File: config.mk
export PLATFORM = ihp-sg13g2
export DESIGN_NAME = clock_group_reset_sequencer
export DESIGN_NICKNAME = d
export VERILOG_FILES = /design/src/rtl/clock_group_reset_sequencer_pkg.sv /design/src/rtl/clock_group_reset_sequencer_lsb_onehot.sv /design/src/rtl/clock_group_reset_sequencer.sv
export SDC_FILE = /design/constraint.sdc
export NUM_CORES = 1
export LEC_CHECK = 0
export ABC_AREA = 1
export BUFFER_PORTS_ARGS = -buffer_cell sg13g2_buf_4
export CORE_MARGIN = 17
export CORE_UTILIZATION = 45
export DETAILED_ROUTE_END_ITERATION = 10
export HOLD_SLACK_MARGIN = 0.15
export PLACE_DENSITY = 0.63
export SLEW_MARGIN = 15
export SYNTH_ARGS = -nofsm -noshare
export SYNTH_HDL_FRONTEND = slang
export SYNTH_HIERARCHICAL = 1
export SYNTH_SLANG_ARGS = --single-unit
File: constraint.sdc
create_clock -name clock -period 1.15 [get_ports clock]
set_input_delay 0.23 -clock clock [delete_from_list [all_inputs] [get_ports clock]]
set_output_delay 0.23 -clock clock [all_outputs]
set_load 0.01 [all_outputs]
File: src/rtl/clock_group_reset_sequencer_pkg.sv
// Shared types and helpers for the clock-group reset sequencer.
package clock_group_pkg;

  typedef enum logic [1:0] {
    IDLE    = 2'd0,
    ASSERT  = 2'd1,
    RELEASE = 2'd2
  } seq_state_e;

  // Bit width needed to hold values 0..v-1, never less than one bit.
  function automatic int clog2_min1(input int v);
    int r;
    r = 0;
    while ((1 << r) < v) r = r + 1;
    if (r < 1) r = 1;
    return r;
  endfunction

endpackage

File: src/rtl/clock_group_reset_sequencer_lsb_onehot.sv
// Isolates the lowest set bit of a vector and flags whether it is the only one.
module lsb_onehot #(
  parameter int N = 6
) (
  input  logic [N-1:0] v_i,
  output logic [N-1:0] lsb_o,
  output logic         last_o
);

  // Two's-complement trick: v & -v keeps only the lowest set bit; an empty
  // vector also reports last so the sequencer can never stall in RELEASE.
  always_comb begin
    lsb_o  = v_i & (-v_i);
    last_o = (v_i == lsb_o);
  end

endmodule

File: src/rtl/clock_group_reset_sequencer.sv
// Per-group reset sequencer: asserts on request, holds, then releases groups
// one at a time in ascending index order with a fixed stagger.
module clock_group_reset_sequencer
  import clock_group_pkg::*;
#(
  parameter int N_GROUPS    = 6,
  parameter int HOLD_CYCLES = 16,
  parameter int STAGGER     = 4
) (
  input  logic                clock,
  input  logic                reset,
  input  logic [N_GROUPS-1:0] in_reset,
  output logic [N_GROUPS-1:0] out_reset,
  output logic                busy,
  output logic                seq_done,
  output seq_state_e          dbg_state_o
);

  localparam int HW = clog2_min1(HOLD_CYCLES + 1);
  localparam int SW = clog2_min1(STAGGER + 1);
  localparam logic [HW-1:0] HOLD_LOAD = HW'(HOLD_CYCLES - 1);
  localparam logic [SW-1:0] STG_LOAD  = SW'(STAGGER - 1);

  seq_state_e          state_q, state_d;
  logic [N_GROUPS-1:0] out_reset_q, out_reset_d;
  logic [HW-1:0]       hold_cnt_q, hold_cnt_d;
  logic [SW-1:0]       stg_cnt_q, stg_cnt_d;
  logic                seq_done_q, seq_done_d;
  logic [N_GROUPS-1:0] lsb;
  logic                last_bit;
  logic                req;

  lsb_onehot #(.N(N_GROUPS)) u_lsb (
    .v_i    (out_reset_q),
    .lsb_o  (lsb),
    .last_o (last_bit)
  );

  // Next-state logic: requests always OR into the pending set, so a group
  // whose request is high can never see its reset drop.
  always_comb begin
    req         = |in_reset;
    state_d     = state_q;
    out_reset_d = out_reset_q | in_reset;
    hold_cnt_d  = hold_cnt_q;
    stg_cnt_d   = stg_cnt_q;
    seq_done_d  = 1'b0;
    case (state_q)
      IDLE: begin
        if (req) begin
          state_d    = ASSERT;
          hold_cnt_d = HOLD_LOAD;
        end
      end
      ASSERT: begin
        if (req) begin
          hold_cnt_d = HOLD_LOAD;
        end else if (hold_cnt_q != '0) begin
          hold_cnt_d = hold_cnt_q - HW'(1);
        end else begin
          state_d   = RELEASE;
          stg_cnt_d = '0;
        end
      end
      RELEASE: begin
        if (req) begin
          // A new request wins over a release scheduled for this cycle.
          state_d    = ASSERT;
          hold_cnt_d = HOLD_LOAD;
        end else if (stg_cnt_q == '0) begin
          out_reset_d = out_reset_q & ~lsb;
          stg_cnt_d   = STG_LOAD;
          if (last_bit) begin
            state_d    = IDLE;
            seq_done_d = 1'b1;
          end
        end else begin
          stg_cnt_d = stg_cnt_q - SW'(1);
        end
      end
      default: begin
        state_d = IDLE;
      end
    endcase
  end

  // State, counter and output registers with synchronous full-restart reset.
  always_ff @(posedge clock) begin
    if (reset) begin
      state_q     <= ASSERT;
      out_reset_q <= '1;
      hold_cnt_q  <= HOLD_LOAD;
      stg_cnt_q   <= '0;
      seq_done_q  <= 1'b0;
    end else begin
      state_q     <= state_d;
      out_reset_q <= out_reset_d;
      hold_cnt_q  <= hold_cnt_d;
      stg_cnt_q   <= stg_cnt_d;
      seq_done_q  <= seq_done_d;
    end
  end

  assign out_reset   = out_reset_q;
  assign seq_done    = seq_done_q;
  assign busy        = (state_q != IDLE);
  assign dbg_state_o = state_q;

endmodule

-- Word-level counts from Yosys, hierarchy flattened
Cells that the tools add are included.
- register bits: 17
- bits of input ports: 8
- word-level logic and storage cells: 57
- $add $sub $neg: 3
- eq/ne operators: 11
- mux-type cells: 20
- bitwise gates (word level): 6
- reductions and logical operators: 12
- operators with widths (operator ; count):
    $mux 6 ; 3
    $mux 5 ; 3
    $and 6x6->6 ; 2
    $mux 2 ; 6
    $mux 3 ; 4
    $pmux 5 s2 ; 1
    $ne 3x3->1 const B ; 3
    $reduce_or 9->1 ; 1
    $ne 2x2->1 const B ; 4
    $eq 6x6->1 ; 1
    $neg 6->6 ; 1
    $not 6->6 ; 1
    $or 6x6->6 ; 1
    $pmux 2 s3 ; 1
    $pmux 3 s2 ; 1
    $reduce_bool 2->1 ; 3
    $reduce_or 6->1 ; 1
    $reduce_and 5->1 ; 1
    $reduce_bool 5->1 ; 1
    $sub 5x1->5 const B ; 1
    $reduce_and 4->1 ; 1
    $logic_not 3->1 ; 1
    $reduce_and 3->1 ; 1
    $sub 3x1->3 const B ; 1
    other kinds (7) ; 8

-- Depth between registers and ports, before layout
Gate-level depths: netlist of the first run.
- depth after elaboration: 7
- depth in mapped cells: 11
- mapped depth without buffers: 11

-- By module
Netlist of the first run, hierarchy kept.
- modules (own cells, without submodules) (module ; times used ; cells each ; area each (um^2) ; seq. area each (um^2)):
    clock_group_reset_sequencer ; 1 ; 134 ; 1779.9 ; 832.8
    lsb_onehot ; 1 ; 24 ; 190.5 ; 0.0

-- Worst setup path before layout of the first run
Ideal clock, no wire load.
- kind: reg2reg
- start: reg out_reset_q[0] (netlist: out_reset[0])
- end: reg state_q[1] (netlist: dbg_state_o[1])
- library setup time: 123 ps
- arrival: 895 ps
- data required time: 1027 ps
- path slack: 132 ps
- stages on the path, launching flop included: 12
- buffers on the path: 0
- period minus slack after synthesis: 1018 ps
- path through: dfrbpq_1 -> inv_1 -> nand2_1 -> nand2_1 -> nand2_1 -> nor2_1 -> nand2_1 -> nor2_2 -> nand4_1 -> nand2_1 -> o21ai_1 -> a21oi_1
- longest elaborated chain between the ends: 5
- ends and longest elaborated chain (element ; line ; text):
    start: declaration ; clock_group_reset_sequencer.sv:25 ; logic [N_GROUPS-1:0] out_reset_q, out_reset_d;
    start signal: assignment ; clock_group_reset_sequencer.sv:97 ; out_reset_q <= out_reset_d;
    $neg 6->6 ; clock_group_reset_sequencer_lsb_onehot.sv:13 ; lsb_o = v_i & (-v_i);
    $and 6x6->6 ; clock_group_reset_sequencer_lsb_onehot.sv:13 ;
    $eq 6x6->1 * ; clock_group_reset_sequencer_lsb_onehot.sv:14 ; last_o = (v_i == lsb_o);
    net last_bit ; clock_group_reset_sequencer.sv:30 ; logic last_bit;
    $ne 3x3->1 (no line) * ; -- ;
    $reduce_and 5->1 (no line) * ; -- ;
    end signal: assignment ; clock_group_reset_sequencer.sv:96 ; state_q <= state_d;
    end: declaration ; clock_group_reset_sequencer.sv:24 ; seq_state_e state_q, state_d;
Mark *: on every way through the listed nets, which the timed path passes. The rest lies on a longest branch.
A chain may end at the register's enable or synchronous reset.

-- Final worst setup path of the first run
Same ends and word-level chain as after synthesis.

==> flow_summary.toml, run 1 <==
[yosys]
synth_top_cell_area_share = 0.423
post_syn_instances = 158
post_synth_instance_area_um2 = 1970
syn-mean-instance-area_um2 = 12.5
ys_seq_elements = 17
netlist_top_cells_area = "sg13g2_dfrbpq_1 (42%), sg13g2_nand2_1 (17%), sg13g2_inv_1 (5.8%)"
ys_types = 20
synthesis.yosys.warnings = 4
synth_area_leader_cell = "sg13g2_dfrbpq_1"
synth_seq_area_share = 0.423

[setup_path]
worstPathMaxFanout = 4
worst-endpoint-arrival_ns = 1.20
path_class = "reg -> reg"
worst-endpoint-required_ns = 1.22
worstSetupEndpointType = "register"
startpoint_type = "register"

[sta]
hold_viol_final = 0
finClkSkew_ns = 0.00535
fin_crit_sh = 0.989
fmax_mhz = 879
number_of_max_fanout_violations_in_the_final_report = 0
slew-limit-headroom = 0.916
rsz_0062_raised_after_global_routing = "yes"
timing.hold.ws_ns = 0.212
endpoints_failing_setup = 0
min_period_ns = 1.14
report.final.slew_viol_count = 0
final.setup.tns_ns = 0
tightestPinTransition_ns = 0.211

[die]
starting_density_of_the_core = 0.466
overall_die_area_um2 = 10000
rows = 17
ios = 18
die_h_um = 100
chipWidth_um = 100
number_of_tap_cells_added_at_floorplan = 0
core_area_um2 = 4230

[route]
number_of_drc_markers_after_the_initial_detailed_route_iteration = 94
avgRoutedWirePerCell_um = 17.0
routed-wl-metal3_um = 1420
via_count = 1044
detail_route.first_pass.iterations = 4
metal2Wirelength_um = 1990
drtAntennaViolNets = 0
topRoutingLayerUsed = "Metal4"
routed_wl_um = 3550
drc = 0
vias_per_cell = 5.00
metal4RoutedLength_um = 132

[finish]
insertedDiodeCount = 0
design.final.nets = 216
area_growth_pct = 26.0
layout-drive-gt1-share = 0.225

[pwr]
power.density_nw_per_um2 = 408
ir_drop_v = 0.00456
p_leak_nw = 115

[place]
post-dp-hpwl_um = 2810
gp_congestion = 0.459
port_buffers = 17

[grt]
grt.total_usage = 0.0543
pin_count_of_the_biggest_net_entering_global_routing = 9
number_of_global_route_vias_before_repair = 1060
grt_first_pass_wirelength_um = 5850
global_route.overflow_total = 0
initial_antenna_violation_count = 0

[clock_tree]
ctsLongestPathBuffers = 2
cts_htree_levels = 2
clk_pin_slew_worst_paths_ns = 0.06
cts_buffers = 5
tritoncts_clock_tree = "built"
clock_sinks = 17
cts_hold_buf = 0
clk_latency_ns = 0.19
root_buffer = "sg13g2_buf_2"

[outcome]
run_status = "completed"

[flow_run]
max_cap_viols = 0

[worst_hold_path]
hold_class = "in -> reg"
-- flip-flops by register name (all words and copies together), names as in the netlist --
register,flops
out_reset,6
hold_cnt_q,5
stg_cnt_q,3
dbg_state_o,2
seq_done,1
-- cells in the mapped netlist --
| library cell | number |
|---|---|
| sg13g2_inv_1 | 21 |
| sg13g2_nand2_2 | 4 |
| sg13g2_nor2_2 | 8 |
| sg13g2_xor2_1 | 1 |
| sg13g2_nor3_2 | 2 |
| sg13g2_nand2_1 | 45 |
| sg13g2_nor3_1 | 2 |
| sg13g2_tiehi | 1 |
| sg13g2_buf_1 | 2 |
| sg13g2_nor2_1 | 15 |
| sg13g2_nand2b_1 | 5 |
| sg13g2_nand3_1 | 12 |
| sg13g2_nand2b_2 | 1 |
| sg13g2_o21ai_1 | 3 |
| sg13g2_a21oi_1 | 10 |
| sg13g2_nand4_1 | 2 |
| sg13g2_nor2b_1 | 3 |
| sg13g2_nor2b_2 | 1 |
| sg13g2_inv_2 | 3 |
| sg13g2_dfrbpq_1 | 17 |
-- final timing paths --
check / endpoint / start / slack [ns] / depth (start not counted)
setup reg to reg: dbg_state_o[1]$_SDFFE_PP0P_ / out_reset[0]$_SDFF_PP1_ / 0.01 / 10
setup / recovery: dbg_state_o[1]$_SDFFE_PP0P_ / out_reset[0]$_SDFF_PP1_ / 0.01 / 10
hold / removal: stg_cnt_q[1]$_SDFFE_PP0P_ / reset / 0.21 / 2
hold reg to reg: stg_cnt_q[2]$_SDFFE_PP0P_ / stg_cnt_q[2]$_SDFFE_PP0P_ / 0.28 / 2
-- kinds of logic (layout without fill, tap and decap cells) --
kind of cell / Yosys count / after routing / synth area share
other cells: 1 / 17 / 0.00368
xor+xnor: 1 / 1 / 0.00737
compound gates: 13 / 13 / 0.0599
simple gates: 100 / 100 / 0.430
flops: 17 / 17 / 0.423
buf+inv: 26 / 61 / 0.0764
-- area by class of cell --
cell class,instances,area [um^2]
Fill cell,269,1740
Multi-Input combinational cell,114,987
Sequential cell,17,840
Timing Repair Buffer,29,334
Inverter,24,136
Tie cell,17,123
Clock buffer,5,45.4
Clock inverter,3,16.3
-- report_power, final --
| group | total [mW] | internal (mW) | switching, mW |
|---|---|---|---|
| clock network | 0.230 | 0.0942 | 0.136 |
| registers | 0.742 | 0.741 | 0.000355 |
| logic | 0.0411 | 0.0178 | 0.0232 |
| total | 1.01 | 0.853 | 0.160 |
-- placed cells by master, fill, tap and decap left out, drive strengths merged, types with 4 or more instances in the layout --
cell	instances
nand2b	6
buf	34
nor2b	4
nor2	23
dfrbpq	17
nor3	4
a21oi	10
nand3	12
tiehi	17
inv	27
nand2	49
-- routing by layer --
metal / vias to the layer above / GRT usage
Metal2: 438 / 0.145
Metal5: - / 0
Metal1: 583 / -
Metal3: 23 / 0.0807
Metal4: 0 / 0
-- per-stage QoR --
| stage | instance area (um^2) | setup slack, ns | util | power, mW | cells |
|---|---|---|---|---|---|
| 2_1_floorplan | 2090 | 0.132 | - | 0.773 | 174 |
| 3_3_place_gp | 2370 | 0.0787 | 0.561 | 0.792 | 196 |
| 3_5_place_dp | 2370 | 0.0310 | 0.561 | 0.792 | 196 |
| 4_1_cts | 2430 | 0.0120 | 0.575 | 1.02 | 204 |
| 5_1_grt | 2480 | -0.127 | 0.587 | 1.05 | 209 |
| 6_report | 2480 | 0.0122 | 0.587 | 1.01 | 209 |
-- worst max-delay path, stage by stage (launching register included) --
cell and delay (ns):
sg13g2_dfrbpq_2 0.21, sg13g2_nor2_2 0.07, sg13g2_buf_1 0.07, sg13g2_a21oi_1 0.07, sg13g2_nor2_1 0.09, sg13g2_nand2_1 0.09, sg13g2_nor2_2 0.06, sg13g2_nand4_1 0.14
sg13g2_nand2_1 0.09, sg13g2_o21ai_1 0.06, sg13g2_a21oi_1 0.07
-- timing repair --
action | in CTS | in global routing
endpoints found under the setup margin | 0 | 4
setup buffers | 0 | 5
gates resized for setup | 0 | 6
Note: power is estimated with default switching activity, not from simulation.
==> run 2, diff against run 1 <==
--- a/config.mk
+++ b/config.mk
@@ -5,13 +5,13 @@
 export SDC_FILE = /design/constraint.sdc
 export NUM_CORES = 1
 export LEC_CHECK = 0
-export ABC_AREA = 1
+export ABC_AREA = 0
 export BUFFER_PORTS_ARGS = -buffer_cell sg13g2_buf_4
 export CORE_MARGIN = 17
 export CORE_UTILIZATION = 45
 export DETAILED_ROUTE_END_ITERATION = 10
 export HOLD_SLACK_MARGIN = 0.15
-export PLACE_DENSITY = 0.63
+export PLACE_DENSITY = 0.64
 export SLEW_MARGIN = 15
 export SYNTH_ARGS = -nofsm -noshare
 export SYNTH_HDL_FRONTEND = slang
==> flow_summary.toml, run 2 <==
[clock_tree]
postCtsResizedCells = 0
clock_sinks = 17
cts_htree_levels = 2
ctsLongestPathBuffers = 2
clk_latency_ns = 0.19
cts_buffers = 5
post-cts-setup-buffers = 0
tritoncts_clock_tree = "built"
clk_pin_slew_worst_paths_ns = 0.06
root_buffer = "sg13g2_buf_2"
cts_hold_buf = 0

[yosys]
synth_area_leader_cell = "sg13g2_dfrbpq_1"
synth_seq_area_share = 0.456
most_frequently_used_cell_type_in_the_post_synthesis_netlist = "sg13g2_dfrbpq_1"
netlist_top_cells_area = "sg13g2_dfrbpq_1 (46%), sg13g2_o21ai_1 (5.5%), sg13g2_a21oi_1 (4.5%)"
synthTopCellsByCount = "sg13g2_dfrbpq_1 (17), sg13g2_o21ai_1 (11), sg13g2_inv_1 (10)"
syn-mean-instance-area_um2 = 14.9
synth_top_cell_area_share = 0.456
synthesis.yosys.warnings = 4
post_synth_instance_area_um2 = 1830
ys_types = 28
ys_seq_elements = 17
synth-main-ff-cell = "sg13g2_dfrbpq_1"
post_syn_instances = 123

[worst_hold_path]
hold_class = "in -> reg"
min_path_cells = 2

[setup_path]
worst-endpoint-required_ns = 1.24
worstSetupEndpointType = "register"
worstPathMaxFanout = 6
number_of_cells_on_the_worst_reg_to_reg_path = 4
critical_path.max_stage_delay_ns = 0.29
critPathSlowestCell = "sg13g2_and4_1"
path_class = "reg -> reg"
crit_path_cell_trace = "nor3_1 > and4_1 > o21ai_1 > a21o_1"
worst-endpoint-arrival_ns = 1.11
startpoint_type = "register"

[sta]
slew-limit-headroom = 0.897
tightestPinTransition_ns = 0.259
fmax_mhz = 976
fin_crit_sh = 0.891
number_of_max_fanout_violations_in_the_final_report = 0
endpoints_failing_setup = 0
rsz_0062_raised_after_global_routing = "no"
final.setup.tns_ns = 0
hold_viol_final = 0
finClkSkew_ns = 0.00840
min_period_ns = 1.02
report.final.slew_viol_count = 0
timing.hold.ws_ns = 0.207

[grt]
number_of_global_route_vias_before_repair = 965
grt_first_pass_wirelength_um = 5660
grt.total_usage = 0.0552
global_route.overflow_total = 0
pin_count_of_the_biggest_net_entering_global_routing = 9
initial_antenna_violation_count = 0

[die]
die_h_um = 97.7
number_of_tap_cells_added_at_floorplan = 0
core_area_um2 = 3830
ios = 18
chipWidth_um = 97.7
rows = 16
overall_die_area_um2 = 9550
starting_density_of_the_core = 0.477

[route]
via_count = 961
vias_per_cell = 5.65
drc = 0
drtAntennaViolNets = 0
number_of_drc_markers_after_the_initial_detailed_route_iteration = 101
avgRoutedWirePerCell_um = 19.8
detail_route.first_pass.iterations = 4
routed_wl_um = 3360

[finish]
fillers = 218
area_growth_pct = 24.8
insertedDiodeCount = 0
largest_register_ff_count = 6
design.final.nets = 177
layout-drive-gt1-share = 0.165
layout_common_cells = "sg13g2_dfrbpq_1 (17), sg13g2_tiehi (17), sg13g2_buf_4 (17)"
finalInstanceArea_um2 = 2280

[flow_run]
max_cap_viols = 0

[place]
gp_congestion = 0.452
post-dp-hpwl_um = 2740
dpl_cell_area_um2 = 2220
port_buffers = 17

[pwr]
p_leak_nw = 105
power.density_nw_per_um2 = 440
ir_drop_v = 0.00582

[outcome]
run_status = "completed"
## run 2: cell types whose count changed in the layout (fill, tap and decap cells not counted), sizes merged, moves of 4 or more
cell,previous run,this run
o21ai,3,11
nor2,23,9
a21o,0,6
nand2b,6,2
or2,0,9
inv,27,13
and2,0,5
nand3,12,4
nand2,49,10
## run 2: final cells by class
type | count | area [um^2] | area share
Multi-Input combinational cell | 92 | 895 | 0.392
Sequential cell | 17 | 833 | 0.365
Timing Repair Buffer | 26 | 314 | 0.138
Tie cell | 17 | 123 | 0.0541
Inverter | 10 | 54.4 | 0.0239
Clock buffer | 5 | 45.4 | 0.0199
Clock inverter | 3 | 16.3 | 0.00716
## run 2: final timing paths
check	from	end	slack, ns
max	stg_cnt_q[0]$_SDFFE_PP0P_	out_reset[0]$_SDFF_PP1_	0.13
min	reset	stg_cnt_q[2]$_SDFFE_PP0P_	0.21
max reg2reg	stg_cnt_q[0]$_SDFFE_PP0P_	out_reset[0]$_SDFF_PP1_	0.13
min reg2reg	stg_cnt_q[2]$_SDFFE_PP0P_	stg_cnt_q[2]$_SDFFE_PP0P_	0.28
## run 2: power by group
part	switching [mW]	total [mW]	internal, mW
logic	0.0205	0.0343	0.0138
clock network	0.136	0.230	0.0941
registers	0.000110	0.740	0.740
total	0.156	1.00	0.848
## run 2: cells by family (layout without fill, tap and decap cells)
logic type | Yosys count | in the layout | synth area share
AND/OR/NAND/NOR | 60 | 60 | 0.307
other | 1 | 17 | 0.00397
buffers and inverters | 13 | 44 | 0.0506
AO/OA/AOI/OAI | 32 | 32 | 0.183
flip-flops | 17 | 17 | 0.456
## run 2: metrics by stage
| stage | std cells | utilization | worst slack (ns) | total power [mW] |
|---|---|---|---|---|
| global placement | 162 | 0.579 | 0.0161 | 0.784 |
| CTS | 170 | 0.595 | 0.141 | 1.01 |
| detailed placement | 162 | 0.579 | -0.00713 | 0.784 |
| finish | 170 | 0.595 | 0.125 | 1.00 |
| floorplan | 139 | - | 0.0720 | 0.764 |
| global route | 170 | 0.595 | 0.0200 | 1.04 |
## run 2: metal layers
metal / global-route usage / vias up / routed length, um
Metal1: - / 515 / -
Metal2: 0.145 / 417 / 1830
Metal3: 0.0824 / 29 / 1410
Metal4: 0.00157 / 0 / 118
Metal5: 0 / - / 0
## run 2: worst max-delay path: cells and delay by family (launching register included)
kind	cells	cell delay (ns)
compound gates	2	0.21
simple gates	2	0.49
flops	1	0.23
==> run 3, diff against run 2 <==
--- a/config.mk
+++ b/config.mk
@@ -11,7 +11,7 @@
 export CORE_UTILIZATION = 45
 export DETAILED_ROUTE_END_ITERATION = 10
 export HOLD_SLACK_MARGIN = 0.15
-export PLACE_DENSITY = 0.64
+export PLACE_DENSITY_LB_ADDON = 0.15
 export SLEW_MARGIN = 15
 export SYNTH_ARGS = -nofsm -noshare
 export SYNTH_HDL_FRONTEND = slang
==> flow_summary.toml, run 3 (synthesized netlist as in run 2, its figures left out) <==
[pwr]
p_leak_nw = 105
combPwrFrac = 0.034
power_frac_clock = 0.240
pwr-share-seq = 0.726
switching_share = 0.168
power.density_nw_per_um2 = 445
ir_drop_v = 0.00350
power_switching_uw = 171
internal_power_uw = 847
p_total_mw = 1.02

[setup_path]
startpoint_type = "register"
path_class = "reg -> reg"
worstPathMaxFanout = 7
worstSetupEndpointType = "register"
worst-endpoint-required_ns = 1.22
worst-endpoint-arrival_ns = 1.11

[sta]
endpoints_failing_setup = 0
number_of_max_fanout_violations_in_the_final_report = 0
hold_viol_final = 0
tightestPinTransition_ns = 0.182
timing.hold.ws_ns = 0.202
report.final.slew_viol_count = 0
finClkSkew_ns = 0.0194
min_period_ns = 1.05
rsz_0062_raised_after_global_routing = "no"
slew-limit-headroom = 0.927
fin_crit_sh = 0.909
fmax_mhz = 957

[die]
chipWidth_um = 97.7
overall_die_area_um2 = 9550
starting_density_of_the_core = 0.477
rows = 16
die_h_um = 97.7
core_area_um2 = 3830
number_of_tap_cells_added_at_floorplan = 0
ios = 18

[grt]
number_of_global_route_vias_before_repair = 955
globalRoutemetal2Util = 0.157
grt_first_pass_wirelength_um = 5770
global_route.overflow_total = 0
metal4_usage = 0
initial_antenna_violation_count = 0
grtUsagemetal3 = 0.0797
busiest_layer = "Metal2"
grt.total_usage = 0.0567
pin_count_of_the_biggest_net_entering_global_routing = 9

[route]
metal4RoutedLength_um = 126
detail_route.first_pass.iterations = 6
avgRoutedWirePerCell_um = 20.1
via_count = 943
metal2Wirelength_um = 1890
drtAntennaViolNets = 0
vias_per_cell = 5.55
routed_wl_um = 3420
number_of_drc_markers_after_the_initial_detailed_route_iteration = 71
drc = 0
routed-wl-metal3_um = 1380

[outcome]
run_status = "completed"

[finish]
design.final.nets = 177
postLayoutCoreUtil = 0.597
layout-drive-gt1-share = 0.171
largest_register_ff_count = 6
area_growth_pct = 25.2
layout_common_cells = "sg13g2_dfrbpq_1 (17), sg13g2_tiehi (17), sg13g2_buf_4 (17)"
insertedDiodeCount = 0
stdcell_count = 170

[flow_run]
max_cap_viols = 0

[place]
gp_congestion = 0.456
port_buffers = 17
post-dp-hpwl_um = 2690
placedCellCount = 162

[worst_hold_path]
hold_class = "in -> reg"

[clock_tree]
post-cts-setup-buffers = 0
tritoncts_clock_tree = "built"
clk_latency_ns = 0.21
ctsLongestPathBuffers = 2
postCtsResizedCells = 0
root_buffer = "sg13g2_buf_2"
cts_htree_levels = 2
clock_sinks = 17
clk_pin_slew_worst_paths_ns = 0.08
cts_hold_buf = 0
cts_buffers = 5
run 3: final cells by class:
cell class	instances	area [um^2]
repair buffers	26	314
tie cells	17	123
multi-input cells	92	902
clock inverters	3	16.3
clock buffers	5	45.4
fillers	217	1540
inverters	10	54.4
flip-flops and latches	17	833
run 3: worst paths after layout:
kind	start	to	slack (ns)	depth (start not counted)
hold / removal	reset	out_reset[1]$_SDFF_PP1_	0.20	2
setup / recovery	out_reset[3]$_SDFF_PP1_	dbg_state_o[1]$_SDFFE_PP0P_	0.10	6
setup reg to reg	out_reset[3]$_SDFF_PP1_	dbg_state_o[1]$_SDFFE_PP0P_	0.10	6
hold reg to reg	stg_cnt_q[2]$_SDFFE_PP0P_	stg_cnt_q[2]$_SDFFE_PP0P_	0.29	2
run 3: power groups by stage:
stage | Sequential, mW | Clock, mW | Combinational (mW)
3_3_place_gp | 0.751 | 0 | 0.0321
2_1_floorplan | 0.751 | 0 | 0.0128
6_report | 0.739 | 0.244 | 0.0344
3_5_place_dp | 0.751 | 0 | 0.0329
4_1_cts | 0.739 | 0.250 | 0.0331
5_1_grt | 0.737 | 0.281 | 0.0389
run 3: critical path, stage by stage, from the launching register on:
cell and delay [ns]:
sg13g2_dfrbpq_1 0.25, sg13g2_or4_1 0.22, sg13g2_a21o_1 0.11, sg13g2_o21ai_1 0.05, sg13g2_nand3_1 0.14, sg13g2_nand2_1 0.07
sg13g2_a21oi_1 0.07
run 3: per-stage QoR:
stage                     cell area, um^2  setup slack (ns)  setup TNS (ns)
after floorplan                      1940            0.0720               0
after global placement               2220          -0.00783        -0.00783
after detailed placement             2220           -0.0411         -0.0411
after CTS                            2280            0.0869               0
after global routing                 2290            0.0171               0
final                                2290             0.105               0
run 3: metal layers:
layer / part of all wire / vias up
Metal5: 0.0076 / -
Metal3: 0.40 / 28
Metal2: 0.55 / 398
Metal4: 0.037 / 2
Metal1: - / 515
